### src/rtl/eth_sd_sector_writer.sv
// Turns show-ahead FIFO words into 512-byte SD sector writes: one start pulse per
// sector, one data word per controller request, ring-addressed sectors.
module eth_sd_sector_writer #(
    parameter int          SECTOR_WORDS = 128,
    parameter logic [31:0] START_SECTOR = 32'd8192,
    parameter logic [31:0] MAX_SECTORS  = 32'd65536
) (
    input  logic        rd_clk,
    input  logic        rd_rst,
    input  logic        enable,
    input  logic        sd_init_done,
    input  logic        fifo_rd_vld,
    input  logic [31:0] fifo_rd_data,
    output logic        fifo_rd_en,
    output logic        sd_wr_start,
    output logic [31:0] sd_wr_sec_addr,
    input  logic        sd_wr_busy,
    input  logic        sd_wr_req,
    output logic [31:0] sd_wr_data,
    output logic [31:0] sec_cnt,
    output logic        underrun,
    output logic        active
);

    localparam int          WCW       = $clog2(SECTOR_WORDS) + 1;
    localparam logic [WCW-1:0] LAST_WORD = WCW'(SECTOR_WORDS - 1);
    localparam logic [31:0] LAST_ADDR = START_SECTOR + MAX_SECTORS - 32'd1;

    typedef enum logic [1:0] {S_IDLE, S_START, S_XFER, S_WAIT_DONE} state_t;

    state_t         r_state, w_next;
    logic [31:0]    r_cur_addr;
    logic [WCW-1:0] r_word_cnt;
    logic           r_seen_busy;
    logic [31:0]    r_sec_addr;
    logic [31:0]    r_wr_data;
    logic [31:0]    r_sec_cnt;
    logic           r_underrun;
    logic           w_pop;
    logic           w_take_req;
    logic           w_done;

    always_ff @(posedge rd_clk or posedge rd_rst) begin
        if (rd_rst) r_state <= S_IDLE;
        else        r_state <= w_next;
    end

    always_comb begin
        w_next     = r_state;
        w_pop      = 1'b0;
        w_take_req = 1'b0;
        w_done     = 1'b0;
        case (r_state)
            S_IDLE: begin
                if (enable && sd_init_done && fifo_rd_vld && !sd_wr_busy)
                    w_next = S_START;
            end
            S_START: w_next = S_XFER;
            S_XFER: begin
                if (sd_wr_req) begin
                    w_take_req = 1'b1;
                    w_pop      = fifo_rd_vld;
                    if (r_word_cnt == LAST_WORD) w_next = S_WAIT_DONE;
                end
            end
            S_WAIT_DONE: begin
                // Busy must have been observed high first, so an idle controller
                // cannot complete the sector before it has even started writing.
                if (r_seen_busy && !sd_wr_busy) begin
                    w_done = 1'b1;
                    w_next = S_IDLE;
                end
            end
            default: w_next = S_IDLE;
        endcase
    end

    always_ff @(posedge rd_clk or posedge rd_rst) begin
        if (rd_rst) begin
            r_cur_addr  <= START_SECTOR;
            r_word_cnt  <= '0;
            r_seen_busy <= 1'b0;
            r_sec_addr  <= START_SECTOR;
            r_wr_data   <= 32'd0;
            r_sec_cnt   <= 32'd0;
            r_underrun  <= 1'b0;
        end else begin
            // Latch the address on the way into START so it is already valid
            // during the start pulse.
            if (r_state == S_IDLE && w_next == S_START)
                r_sec_addr <= r_cur_addr;

            if (r_state == S_START)
                r_word_cnt <= '0;
            else if (w_take_req)
                r_word_cnt <= r_word_cnt + 1'b1;

            if (w_take_req) begin
                if (fifo_rd_vld) begin
                    r_wr_data <= fifo_rd_data;
                end else begin
                    r_wr_data  <= 32'd0;
                    r_underrun <= 1'b1;
                end
            end

            if (w_done)
                r_seen_busy <= 1'b0;
            else if ((r_state == S_START || r_state == S_XFER) && sd_wr_busy)
                r_seen_busy <= 1'b1;

            if (w_done) begin
                r_sec_cnt  <= r_sec_cnt + 32'd1;
                r_cur_addr <= (r_cur_addr == LAST_ADDR) ? START_SECTOR : r_cur_addr + 32'd1;
            end
        end
    end

    assign fifo_rd_en     = w_pop;
    assign sd_wr_start    = (r_state == S_START);
    assign sd_wr_sec_addr = r_sec_addr;
    assign sd_wr_data     = r_wr_data;
    assign sec_cnt        = r_sec_cnt;
    assign underrun       = r_underrun;
    assign active         = (r_state != S_IDLE);

endmodule
### config.mk
export PLATFORM = ihp-sg13g2
export DESIGN_NAME = eth_sd_sector_writer
export DESIGN_NICKNAME = d
export VERILOG_FILES = /design/src/rtl/eth_sd_sector_writer.sv
export SDC_FILE = /design/constraint.sdc
export NUM_CORES = 1
export LEC_CHECK = 0
export BUFFER_PORTS_ARGS = -buffer_cell sg13g2_buf_2
export CELL_PAD_IN_SITES_DETAIL_PLACEMENT = 1
export CELL_PAD_IN_SITES_GLOBAL_PLACEMENT = 1
export CORE_MARGIN = 17
export CORE_UTILIZATION = 40
export CTS_CLUSTER_DIAMETER = 200
export DETAILED_ROUTE_END_ITERATION = 12
export PLACE_DENSITY = 0.74
export SYNTH_ARGS = -nofsm -noshare
export SYNTH_HDL_FRONTEND = slang
export SYNTH_SLANG_ARGS = --single-unit
export TNS_END_PERCENT = 100
### constraint.sdc
create_clock -name rd_clk -period 4.1 [get_ports rd_clk]
set_clock_uncertainty 0.1 [all_clocks]
set_input_delay 0.41 -clock rd_clk [delete_from_list [all_inputs] [get_ports rd_clk]]
set_output_delay 0.41 -clock rd_clk [all_outputs]
set_load 0.02 [all_outputs]
# Yosys cells after proc, flatten, opt, wreduce, memory -nomap -nowiden
# Index checks and enable logic that the tools add are counted.
[word_totals]
latchBits = 0
out_inout_bits = 100
mem_count = 0
reg_bits = 140
wordCells = 48
ramBits = 0
rom_bits = 0
[classes]
eq_ne = 6
muxes = 17
n_addsub = 3
multipliers = 0
n_lt_le_gt_ge = 0
bitwise = 1
n_reduce_logical = 13
div_mod_pow = 0
shifts = 0
[op_table]
columns = ["op", "count"]
rows = [
  ["32-bit by 1-bit adder with 32-bit output (second input constant)", 2],
  ["32-bit two-way mux", 2],
  ["32-bit by 17-bit equality test with 1-bit output (second input constant)", 1],
  ["8-bit two-way mux", 2],
  ["8-bit by 1-bit adder with 8-bit output (second input constant)", 1],
  ["8-bit by 7-bit equality test with 1-bit output (second input constant)", 1],
  ["1-bit two-way mux", 8],
  ["2-bit two-way mux", 4],
  ["2-bit one-hot mux with 4 select lines", 1],
  ["1-bit logical AND", 6],
  ["2-bit nonzero test", 3],
  ["2-bit by 1-bit equality test with 1-bit output (second input constant)", 2],
  ["2-bit equality test (second input constant)", 2],
  ["2-bit logical NOT", 1],
  ["2-bit AND reduction", 1],
  ["1-bit logical NOT", 1],
  ["1-bit logical OR", 1],
  ["1-bit inverter", 1],
]

# Longest topological paths before layout
# Gate-level depths: netlist of the first run.
[depth]
ltp_word = 7
ltp_mapped = 7

# Least setup slack after synthesis of the first run
# No wires, ideal clock.
[synth_path]
kind = "in2out"
start = "input sd_wr_req"
end = "output fifo_rd_en"
arrival_time_ns = 1.078
required_time_ns = 3.590
stages = 5
setup_slack_ns = 2.512
cell_sequence = "nand3b_1 -> buf_1 -> buf_1 -> buf_1 -> nor2_1"
[synth_via]
elab_chain_len = 2
[synth_lines]
columns = ["item", "line", "source"]
rows = [
  ["from (decl)", "18", "input logic sd_wr_req,"],
  ["1-bit two-way mux", "60", "if (sd_wr_req) begin"],
  ["1-bit two-way mux", "53", "case (r_state)"],
  ["to (decl)", "14", "output logic fifo_rd_en,"],
]
# No other way between the ends.

# Worst setup path in the final report of the first run
[layout_path]
start = "register r_state[0]"
end = "register r_sec_addr[19], in the netlist sd_wr_sec_addr[19]"
[layout_via]
elab_chain_len = 5
[layout_lines]
columns = ["item", "line", "source"]
rows = [
  ["from (decl)", "31", "state_t r_state, w_next;"],
  ["from (signal assigned)", "45", "else r_state <= w_next;"],
  ["2-bit two-way mux", "63", "if (r_word_cnt == LAST_WORD) w_next = S_WAIT_DONE;"],
  ["2-bit two-way mux", "60", ""],
  ["2-bit one-hot mux with 4 select lines", "53", ""],
  ["2-bit by 1-bit equality test with 1-bit output", "90", "if (r_state == S_IDLE && w_next == S_START)"],
  ["1-bit logical AND *", "90", ""],
  ["to (signal assigned)", "91", "r_sec_addr <= r_cur_addr;"],
  ["to (decl)", "35", "logic [31:0] r_sec_addr;"],
]
# Every way passes the cells marked *; elsewhere a longest branch is shown, timed or not.
# A chain may end at the register's enable or synchronous reset.

==> results of run 1 <==
[report_power, final]
part           internal (W)  switching, W  total, W
clock network       0.00116      0.000482   0.00165
registers           0.00190     0.0000216   0.00192
logic             0.0000535     0.0000803  0.000134
total               0.00312      0.000584   0.00370
[worst max path at each step]
stage          slack (ns)                  from  cells after the start                        endpoint
2_1_floorplan        0.99                rd_rst                      1       r_cur_addr[0]$_DFFE_PP0P_
3_3_place_gp         1.79           fifo_rd_vld                      6  sd_wr_sec_addr[24]$_DFFE_PP0P_
3_5_place_dp         1.65           fifo_rd_vld                      6  sd_wr_sec_addr[19]$_DFFE_PP0P_
4_1_cts              1.91  r_state[1]$_DFF_PP0_                      5  sd_wr_sec_addr[19]$_DFFE_PP0P_
5_1_grt              1.75  r_state[0]$_DFF_PP0_                      5  sd_wr_sec_addr[19]$_DFFE_PP0P_
6_report             1.99  r_state[0]$_DFF_PP0_                      5  sd_wr_sec_addr[19]$_DFFE_PP0P_
[through the flow]
step / worst slack [ns] / util (%) / instances / total power, W / instance area [sq um]
2_1_floorplan: 0.993 / - / 530 / 0.00202 / 10900
3_3_place_gp: 1.79 / 45.6 / 679 / 0.00206 / 12200
3_5_place_dp: 1.65 / 45.6 / 679 / 0.00207 / 12200
4_1_cts: 1.91 / 51.5 / 740 / 0.00373 / 13800
5_1_grt: 1.75 / 51.5 / 740 / 0.00381 / 13800
6_report: 1.99 / 51.5 / 740 / 0.00370 / 13800
[flip-flops by register name, indices dropped and copies added (netlist names)]
| name | flops |
|---|---|
| r_cur_addr | 32 |
| sd_wr_data | 32 |
| sd_wr_sec_addr | 32 |
| sec_cnt | 32 |
| r_word_cnt | 8 |
| r_state | 2 |
| r_seen_busy | 1 |
| underrun | 1 |
[area by class of cell]
cell class                 count  area [sq um]
inverter                      18          98.0
clock buffer                  49          1500
multi-input combinational    342          3690
clock inverter                12          65.3
timing repair buffer         179          1570
sequential                   140          6860
fill                        1676         13000
[metal layers]
layer | track usage [%] | up-vias | part of all wire, % | wire length, um
Metal5 | 0 | - | 0.19 | 41
Metal4 | 0.0781 | 3 | 1.0 | 214
Metal3 | 10.5 | 40 | 39 | 8320
Metal2 | 20.0 | 1905 | 60 | 12800
Metal1 | - | 2291 | - | -
[critical path: stages, from the launching register on]
cell and delay, ns:
dfrbpq_1 0.20, or2_1 0.16, nor4_1 0.84, buf_8 0.27, buf_1 0.21, mux2_1 0.21
[kinds of logic after synthesis]
family | Yosys count | share of synthesized area (%)
compound gates | 39 | 3.27
xor+xnor | 70 | 9.33
buf+inv | 48 | 3.08
flops | 140 | 63.0
mux | 31 | 5.17
simple gates | 202 | 16.1
[layout by cell type, fill, tap and decap left out, types with 4 or more instances in the layout]
cell	netlist	layout
dfrbpq_1	140	140
buf_2	2	138
nand2_1	93	93
xnor2_1	51	51
buf_1	27	40
o21ai_1	36	36
buf_8	1	34
mux2_1	31	31
inv_1	18	30
nor2_1	27	27
xor2_1	19	19
nand4_1	16	16
buf_16	0	16
nand3_1	15	15
nor3_1	11	11
nor4_1	8	8
and2_1	5	5
nor2b_1	4	4
==> impl_metrics.csv, run 1 <==
group,metric,value,unit
status,status,"finished with violations",
status,violations,"max-fanout violations",
placed_design,port_buffers,138,
floorplanning,core-area,26800,sq um
synth,yosys_warnings,1,
clock_network,clock_path_buffers,3,
synth,synth.avg_cell_area,20.5,sq um
clock_network,cts_buffers,49,
floorplanning,initial_core_util,40.7,%
clock_network,htreeDepth,5,
sta,drv_slew,0,
final_layout,syn_to_final_growth,26.6,%
floorplanning,fp.dieH,199,um
job,max_cap_violations,0,
routing,vias_per_cell,5.73,
setup_path,r2r_slack,1.99,ns
min_path,hold_start,"fifo_rd_data[2]",
synth,synth.distinct_cells,30,
pwr,p_leak,846,nW
grt,grt_first_pass_wirelength,33.5,mm
final_layout,final_layout_size_suffix_gt1_share,26.1,%
synth,synth.cell_area,10900,sq um
setup_path,path_class,"flop to flop",
setup_path,rr_worst_depth,5,
sta,drv_fanout,1,
synth,syn_nets,569,
synth,ys_seq_area_share,63.0,%
routing,wl,21.4,mm
sta,fin_setup_tns,0,ns
grt,grt_overflow,0,
clock_network,cts_tree,"built",
setup_path,critPathRequiredTime,4.24,ns
placed_design,dp.final_hpwl,16.6,mm
routing,drtPass1Iterations,4,
setup_path,crit_path_end_kind,"flop",
min_path,worstHoldEndpoint,"sd_wr_data[2]$_DFFE_PP0P_",
clock_network,cts_root_buf,"buf_8",
floorplanning,die_area,39600,sq um
pwr,power.density,269,nW/um^2
grt,antenna_found_initial,0,
synth,yosysMostFrequentCell,"dfrbpq_1",
sta,fmax,0.474,GHz
setup_path,cp-start-kind,"flop",
floorplanning,taps,0,
clock_network,clk_pin_slew,0.03,ns
clock_network,cts_resized,0,
min_path,holdPathStages,3,
synth,synth_top_area_share,63.0,%
grt,grt_start_max_net_pins,17,
routing,dr_total_vias,4239,
grt,grt_pass1_vias,4682,
synth,synth_flop_cell,"dfrbpq_1",
synth,netlist_instances,530,
sta,fin_crit_sh,51.5,%
routing,drc,0,
floorplanning,pin_count,139,
routing,ant_nets,0,
final_layout,fin_nets,769,
setup_path,critPathMaxFanout,8,
sta,holdWs,0.122,ns
placed_design,gp_congestion,0.526,
floorplanning,chipWidth,199,um
clock_network,insertion_delay,0.37,ns
setup_path,reg2reg_from,"r_state[0]$_DFF_PP0_",
clock_network,post_cts.repair.setup_buffers,0,
routing,drtIter0Drc,141,
final_layout,diodes,0,
synth,yosysTopAreaCell,"dfrbpq_1",
sta,tightest_slew,1.05,ns
sta,period_minus_slack,2.11,ns
min_path,hold_path_class,"input pin to flop",
sta,relSlewSlack,57.9,%
sta,hold_violations,0,
sta,rsz0062_at_grt,"no",
setup_path,r2r_end,"sd_wr_sec_addr[19]$_DFFE_PP0P_",
grt,grt_use_total,7.38,%
sta,finalSetupViolCount,0,
synth,synth_commonest_cells,"dfrbpq_1, nand2_1, xnor2_1",
synth,synth_area_leaders,"dfrbpq_1, xnor2_1, nand2_1, mux2_1, o21ai_1",
floorplanning,placementRows,43,
synth,ys_ff_latch,140,
clock_network,cts.sinks,140,
pwr,ir_worst_vdd,4.27,mV
routing,wl_per_cell,28.9,um
clock_network,hold_buffers,0,
setup_path,crit_arrival,2.26,ns
Power figures use the tool's default switching activity.
==> run 2, diff against run 1 <==
--- a/config.mk
+++ b/config.mk
@@ -12,7 +12,7 @@
 export CORE_UTILIZATION = 40
 export CTS_CLUSTER_DIAMETER = 200
 export DETAILED_ROUTE_END_ITERATION = 12
-export PLACE_DENSITY = 0.74
+export PLACE_DENSITY = 0.77
 export SYNTH_ARGS = -nofsm -noshare
 export SYNTH_HDL_FRONTEND = slang
 export SYNTH_SLANG_ARGS = --single-unit
==> constraint.sdc (replaced) <==
create_clock -name rd_clk -period 1.7 [get_ports rd_clk]
set_clock_uncertainty 0.1 [all_clocks]
set_input_delay 0.17 -clock rd_clk [delete_from_list [all_inputs] [get_ports rd_clk]]
set_output_delay 0.17 -clock rd_clk [all_outputs]
set_load 0.02 [all_outputs]
==> run 2 against run 1 <==
Effect of this change:
- the flow still finishes with violations (max-fanout violations)
- utilization increased by 2.6 points
- first-iteration DRC count increased by 71%
- non-clock buffer count increased by 51
- worst hold slack improved by 0.0030 ns
- register-to-register slack got worse by 1.8 ns
- die area unchanged
- wire length increased by 10%
- largest cell class unchanged
- global-route usage increased by 0.72 points
- sequential share of layout area decreased by 2.4 points
- total power increased by 140%
==> impl_metrics.csv, run 2 (same netlist as run 1, synthesis figures left out) <==
group,metric,value,unit
pwr,power.density,624,nW/um^2
floorplanning,initial_core_util,40.7,%
clock_network,cts_buffers,49,
grt,antenna_found_initial,0,
routing,metal2_length,14.0,mm
sta,fin_crit_sh,89.6,%
routing,dr_total_vias,4634,
setup_path,r2r_end,"r_cur_addr[31]$_DFFE_PP0P_",
setup_path,cp-start-kind,"input pin",
sta,finalSetupViolCount,0,
placed_design,gp_congestion,0.538,
routing,drtIter0Drc,241,
setup_path,critPathMaxFanout,7,
sta,tightest_slew,0.350,ns
grt,grt_pass1_vias,5110,
sta,period_minus_slack,1.52,ns
sta,drv_slew,0,
placed_design,dp.final_hpwl,17.0,mm
setup_path,rr_worst_depth,5,
final_layout,final_layout_size_suffix_gt1_share,24.8,%
final_layout,most-common-layout-cells,"dfrbpq_1, buf_2, nand2_1, buf_1, xnor2_1",
setup_path,reg2reg_from,"r_cur_addr[7]$_DFFE_PP0P_",
final_layout,syn_to_final_growth,33.1,%
setup_path,crit_arrival,1.67,ns
job,max_cap_violations,0,
min_path,hold_start,"sd_wr_req",
grt,grt_start_max_net_pins,17,
routing,dr_wl_metal4,378,um
sta,fmax,0.656,GHz
sta,drv_fanout,1,
setup_path,cp_cell_sequence,"dlygate4sd3_1 -> buf_2 -> nand2b_2 -> nor4_2 -> nand4_1 -> nor3_1 -> xor2_1",
status,status,"finished with violations",
pwr,total_power,0.00905,W
setup_path,critPathRequiredTime,1.85,ns
final_layout,fillers,1650,
setup_path,slowest_delay,0.36,ns
routing,wl_per_cell,29.7,um
min_path,holdPathStages,5,
final_layout,multi_input_area,3690,sq um
placed_design,port_buffers,138,
floorplanning,pin_count,139,
pwr,ir_worst_vdd,31.6,mV
clock_network,cts.sinks,140,
setup_path,path_delay_family,"simple AND/OR/NAND/NOR gates",
clock_network,cts_tree,"built",
routing,ant_nets,0,
floorplanning,placementRows,43,
setup_path,crit_path_end_kind,"flop",
grt,grt_overflow,0,
clock_network,clk_pin_slew,0.03,ns
floorplanning,chipWidth,199,um
floorplanning,die_area,39600,sq um
floorplanning,fp.dieH,199,um
sta,relSlewSlack,86.0,%
min_path,hold_path_class,"input pin to flop",
setup_path,path_buf_inv,2,
final_layout,seqCellArea,6860,sq um
pwr,p_leak,807,nW
routing,wl_metal3,9.11,mm
final_layout,fin_nets,820,
sta,rsz0062_at_grt,"no",
final_layout,mostFrequentLayoutCell,"dfrbpq_1",
sta,fin_setup_tns,0,ns
floorplanning,taps,0,
clock_network,insertion_delay,0.39,ns
final_layout,diodes,0,
setup_path,path_class,"input pin to flop",
grt,grt_first_pass_wirelength,36.7,mm
grt,grt_use_total,8.10,%
routing,wl,23.5,mm
min_path,worstHoldEndpoint,"r_word_cnt[5]$_DFFE_PP0P_",
clock_network,htreeDepth,5,
setup_path,r2r_slack,0.18,ns
floorplanning,core-area,26800,sq um
clock_network,clock_path_buffers,3,
routing,drtPass1Iterations,4,
routing,vias_per_cell,5.86,
clock_network,cts_root_buf,"buf_8",
routing,drc,0,
setup_path,slowest_stage,"dlygate4sd3_1",
status,violations,"max-fanout violations",
sta,hold_violations,0,
-- run 2: cell types whose count changed in the layout (fill, tap and decap cells not counted), sizes merged --
| cell | change |
|---|---|
| buf | +15 |
| dlygate4sd3 | +36 |
-- run 2: worst max-delay path by stage --
stage | slack (ns) | from | cells after the start | end
CTS | 0.17 | sec_cnt[0]$_DFFE_PP0P_ | 6 | sec_cnt[23]$_DFFE_PP0P_
detailed placement | 0.19 | sec_cnt[0]$_DFFE_PP0P_ | 6 | sec_cnt[23]$_DFFE_PP0P_
floorplan | 0.001 | rd_rst | 1 | r_cur_addr[0]$_DFFE_PP0P_
global route | 0.02 | r_cur_addr[20]$_DFFE_PP0P_ | 5 | r_cur_addr[31]$_DFFE_PP0P_
global placement | 0.25 | sec_cnt[0]$_DFFE_PP0P_ | 6 | sec_cnt[23]$_DFFE_PP0P_
finish | 0.18 | sd_wr_busy | 7 | r_cur_addr[31]$_DFFE_PP0P_
-- run 2: report_power, final --
| group | switching (W) | internal (W) | total, W |
|---|---|---|---|
| combinational | 0.000212 | 0.000180 | 0.000392 |
| sequential | 0.0000529 | 0.00458 | 0.00464 |
| clock | 0.00121 | 0.00281 | 0.00402 |
-- run 2: timing repair --
action / in CTS / in global routing
gates resized for setup: 0 / 0
setup buffers: 0 / 0
hold buffers: 34 / 2
hold endpoints to repair: 33 / 5
-- run 2: layout make-up --
class,instances,share of cell area [%]
multi-input cells,342,25.5
clock buffers,49,10.4
repair buffers,230,15.7
inverters,18,0.689
flip-flops and latches,140,47.3
clock inverters,12,0.451
-- run 2: per-layer routing --
layer | share of wire (%) | track usage, % | vias to the layer above
Metal5 | 0 | 0 | -
Metal4 | 1.6 | 0.223 | 0
Metal3 | 39 | 11.6 | 63
Metal2 | 60 | 21.7 | 2175
Metal1 | - | - | 2396
-- run 2: worst reg2reg max path: stages (launching register included) --
cell and delay (ns):
dfrbpq_1 0.24, nand4_1 0.21, nor4_1 0.19, nand4_1 0.28, nor3_1 0.22, xor2_1 0.15
-- run 2: per-stage QoR --
stage	cell area (sq um)	utilization [%]	cells	setup slack, ns	hold slack [ns]
2_1_floorplan	10900	-	530	0.00131	0.166
3_3_place_gp	12300	46.1	694	0.250	0.168
3_5_place_dp	12300	46.1	694	0.191	0.174
4_1_cts	14500	54.0	789	0.167	0.0307
5_1_grt	14500	54.1	791	0.0221	0.0691
6_report	14500	54.1	791	0.176	0.125
==> run 3, diff against run 2 <==
--- a/config.mk
+++ b/config.mk
@@ -12,6 +12,8 @@
 export CORE_UTILIZATION = 40
 export CTS_CLUSTER_DIAMETER = 200
 export DETAILED_ROUTE_END_ITERATION = 12
+export GPL_TIMING_DRIVEN = 0
+export MAX_ROUTING_LAYER = Metal4
 export PLACE_DENSITY = 0.77
 export SYNTH_ARGS = -nofsm -noshare
 export SYNTH_HDL_FRONTEND = slang
==> run 3 against run 2 <==
Effect of this change:
- the run still ends with max-fanout violations unresolved
- combinational power rose by 3%
- first-iteration DRC count increased by 7.5%
- critical path depth is the same
- flip-flop and latch count did not move
- wire length rose by 2.5%
- largest cell class unchanged
- largest power group unchanged
==> impl_metrics.csv, run 3 (same netlist as run 1, synthesis figures left out) <==
group,metric,value,unit
final_layout,diodes,0,
final_layout,utilization,54.6,%
clock_network,htreeDepth,5,
setup_path,critPathMaxFanout,8,
grt,grt_overflow,0,
routing,drtPass1Iterations,4,
floorplanning,taps,0,
routing,drc,0,
clock_network,cts_root_buf,"buf_8",
placed_design,dp.cells,705,
routing,wl_per_cell,29.9,um
setup_path,worstSetupStartpoint,"r_state[0]$_DFF_PP0_",
placed_design,port_buffers,137,
final_layout,final_layout_size_suffix_gt1_share,25.2,%
min_path,hold_start,"fifo_rd_vld",
clock_network,insertion_delay,0.37,ns
clock_network,cts_tree,"built",
sta,period_minus_slack,1.58,ns
sta,drv_slew,0,
min_path,hold_path_class,"input pin to flop",
setup_path,cp_cell_sequence,"nand3b_1 -> buf_2 -> buf_4 -> buf_2 -> buf_4 -> nor2_1 -> buf_2",
final_layout,final_cells,806,
routing,ant_nets,0,
grt,grt_start_max_net_pins,17,
routing,wl,24.1,mm
sta,rsz0062_at_grt,"no",
sta,tightest_slew,0.371,ns
sta,relSlewSlack,85.2,%
pwr,p_leak,801,nW
floorplanning,pin_count,139,
setup_path,crit_top_cell,"buf_2",
clock_network,clock_path_buffers,3,
final_layout,syn_to_final_growth,34.3,%
pwr,ir_worst_vdd,7.23,mV
sta,hold_violations,0,
final_layout,mostFrequentLayoutCell,"buf_2",
status,violations,"max-fanout violations",
setup_path,reg2reg_from,"sec_cnt[1]$_DFFE_PP0P_",
placed_design,dp.final_hpwl,17.2,mm
sta,drv_fanout,1,
routing,dr_total_vias,4697,
setup_path,path_delay_family,"buffers and inverters",
floorplanning,core-area,26800,sq um
setup_path,slowest_delay,0.20,ns
clock_network,clk_pin_slew,0.02,ns
floorplanning,placementRows,43,
floorplanning,die_area,39600,sq um
final_layout,fin_nets,835,
setup_path,critPathRequiredTime,1.43,ns
status,status,"finished with violations",
setup_path,crit_arrival,1.31,ns
clock_network,cts.sinks,140,
pwr,power.density,618,nW/um^2
pwr,total_power,0.00904,W
grt,grt_use_total,11.4,%
job,max_cap_violations,0,
final_layout,most-common-layout-cells,"buf_2, dfrbpq_1, nand2_1, buf_1, xnor2_1",
grt,antenna_found_initial,0,
sta,fmax,0.632,GHz
setup_path,slowest_stage,"dfrbpq_1",
setup_path,crit_path_end_kind,"primary output",
clock_network,cts_buffers,49,
floorplanning,chipWidth,199,um
floorplanning,fp.dieH,199,um
setup_path,path_buf_inv,5,
sta,finalSetupViolCount,0,
routing,vias_per_cell,5.83,
grt,grt_pass1_vias,5207,
setup_path,path_class,"flop to primary output",
sta,fin_crit_sh,93.1,%
setup_path,cp-start-kind,"flop",
grt,grt_first_pass_wirelength,37.6,mm
placed_design,gp_congestion,0.670,
floorplanning,initial_core_util,40.7,%
routing,drtIter0Drc,259,
-- run 3: through the flow --
step | setup slack (ns) | area, sq um | hold slack (ns) | TNS (ns)
after floorplan | 0.00131 | 10900 | 0.166 | 0
after global placement | -0.495 | 12100 | 0.166 | -63.93
after detailed placement | -0.0386 | 12400 | 0.176 | -0.277
after CTS | 0.00630 | 14600 | 0.0716 | 0
after global routing | 0.000813 | 14600 | 0.0722 | 0
final | 0.117 | 14600 | 0.100 | 0
-- run 3: area by class of cell --
cell class / count / area [sq um]
fillers: 1656 / 12100
inverters: 18 / 99.8
clock buffers: 49 / 1500
multi-input cells: 342 / 3690
clock inverters: 12 / 65.3
repair buffers: 216 / 2160
plain buffers: 29 / 236
flip-flops and latches: 140 / 6860
-- run 3: worst paths after layout --
check | end | slack, ns | cells after the start
max in group asynchronous | sec_cnt[9]$_DFFE_PP0P_ | 0.81 | 5
min | sd_wr_data[7]$_DFFE_PP0P_ | 0.10 | 4
max | fifo_rd_en | 0.12 | 7
min in group asynchronous | sec_cnt[7]$_DFFE_PP0P_ | 0.13 | 3
min reg2reg | sec_cnt[31]$_DFFE_PP0P_ | 0.18 | 1
max reg2reg | sec_cnt[14]$_DFFE_PP0P_ | 0.16 | 6
-- run 3: where the power goes --
part | total, W | switching [W] | internal [W]
registers | 0.00464 | 0.0000550 | 0.00458
clock network | 0.00400 | 0.00119 | 0.00281
logic | 0.000402 | 0.000221 | 0.000182
total | 0.00904 | 0.00147 | 0.00757
-- run 3: routing by layer --
metal / wire, um / track usage [%]
Metal2: 14000 / 21.9
Metal5: 0 / -
Metal4: 466 / 0.246
Metal3: 9590 / 11.9
-- run 3: worst register-to-register path, stage by stage, from the launching register on --
cell	delay [ns]
dfrbpq_1	0.23
nand4_1	0.25
or4_1	0.26
or3_1	0.16
buf_1	0.13
nor3_1	0.16
xor2_1	0.13
-- run 3: timing repair --
action / CTS / global route
hold buffers: 36 / 0
hold endpoints to repair: 33 / 0
gates resized for setup: 5 / 4
pin swaps: 1 / 2
setup buffers: 2 / 3
setup endpoints to repair: 7 / 19
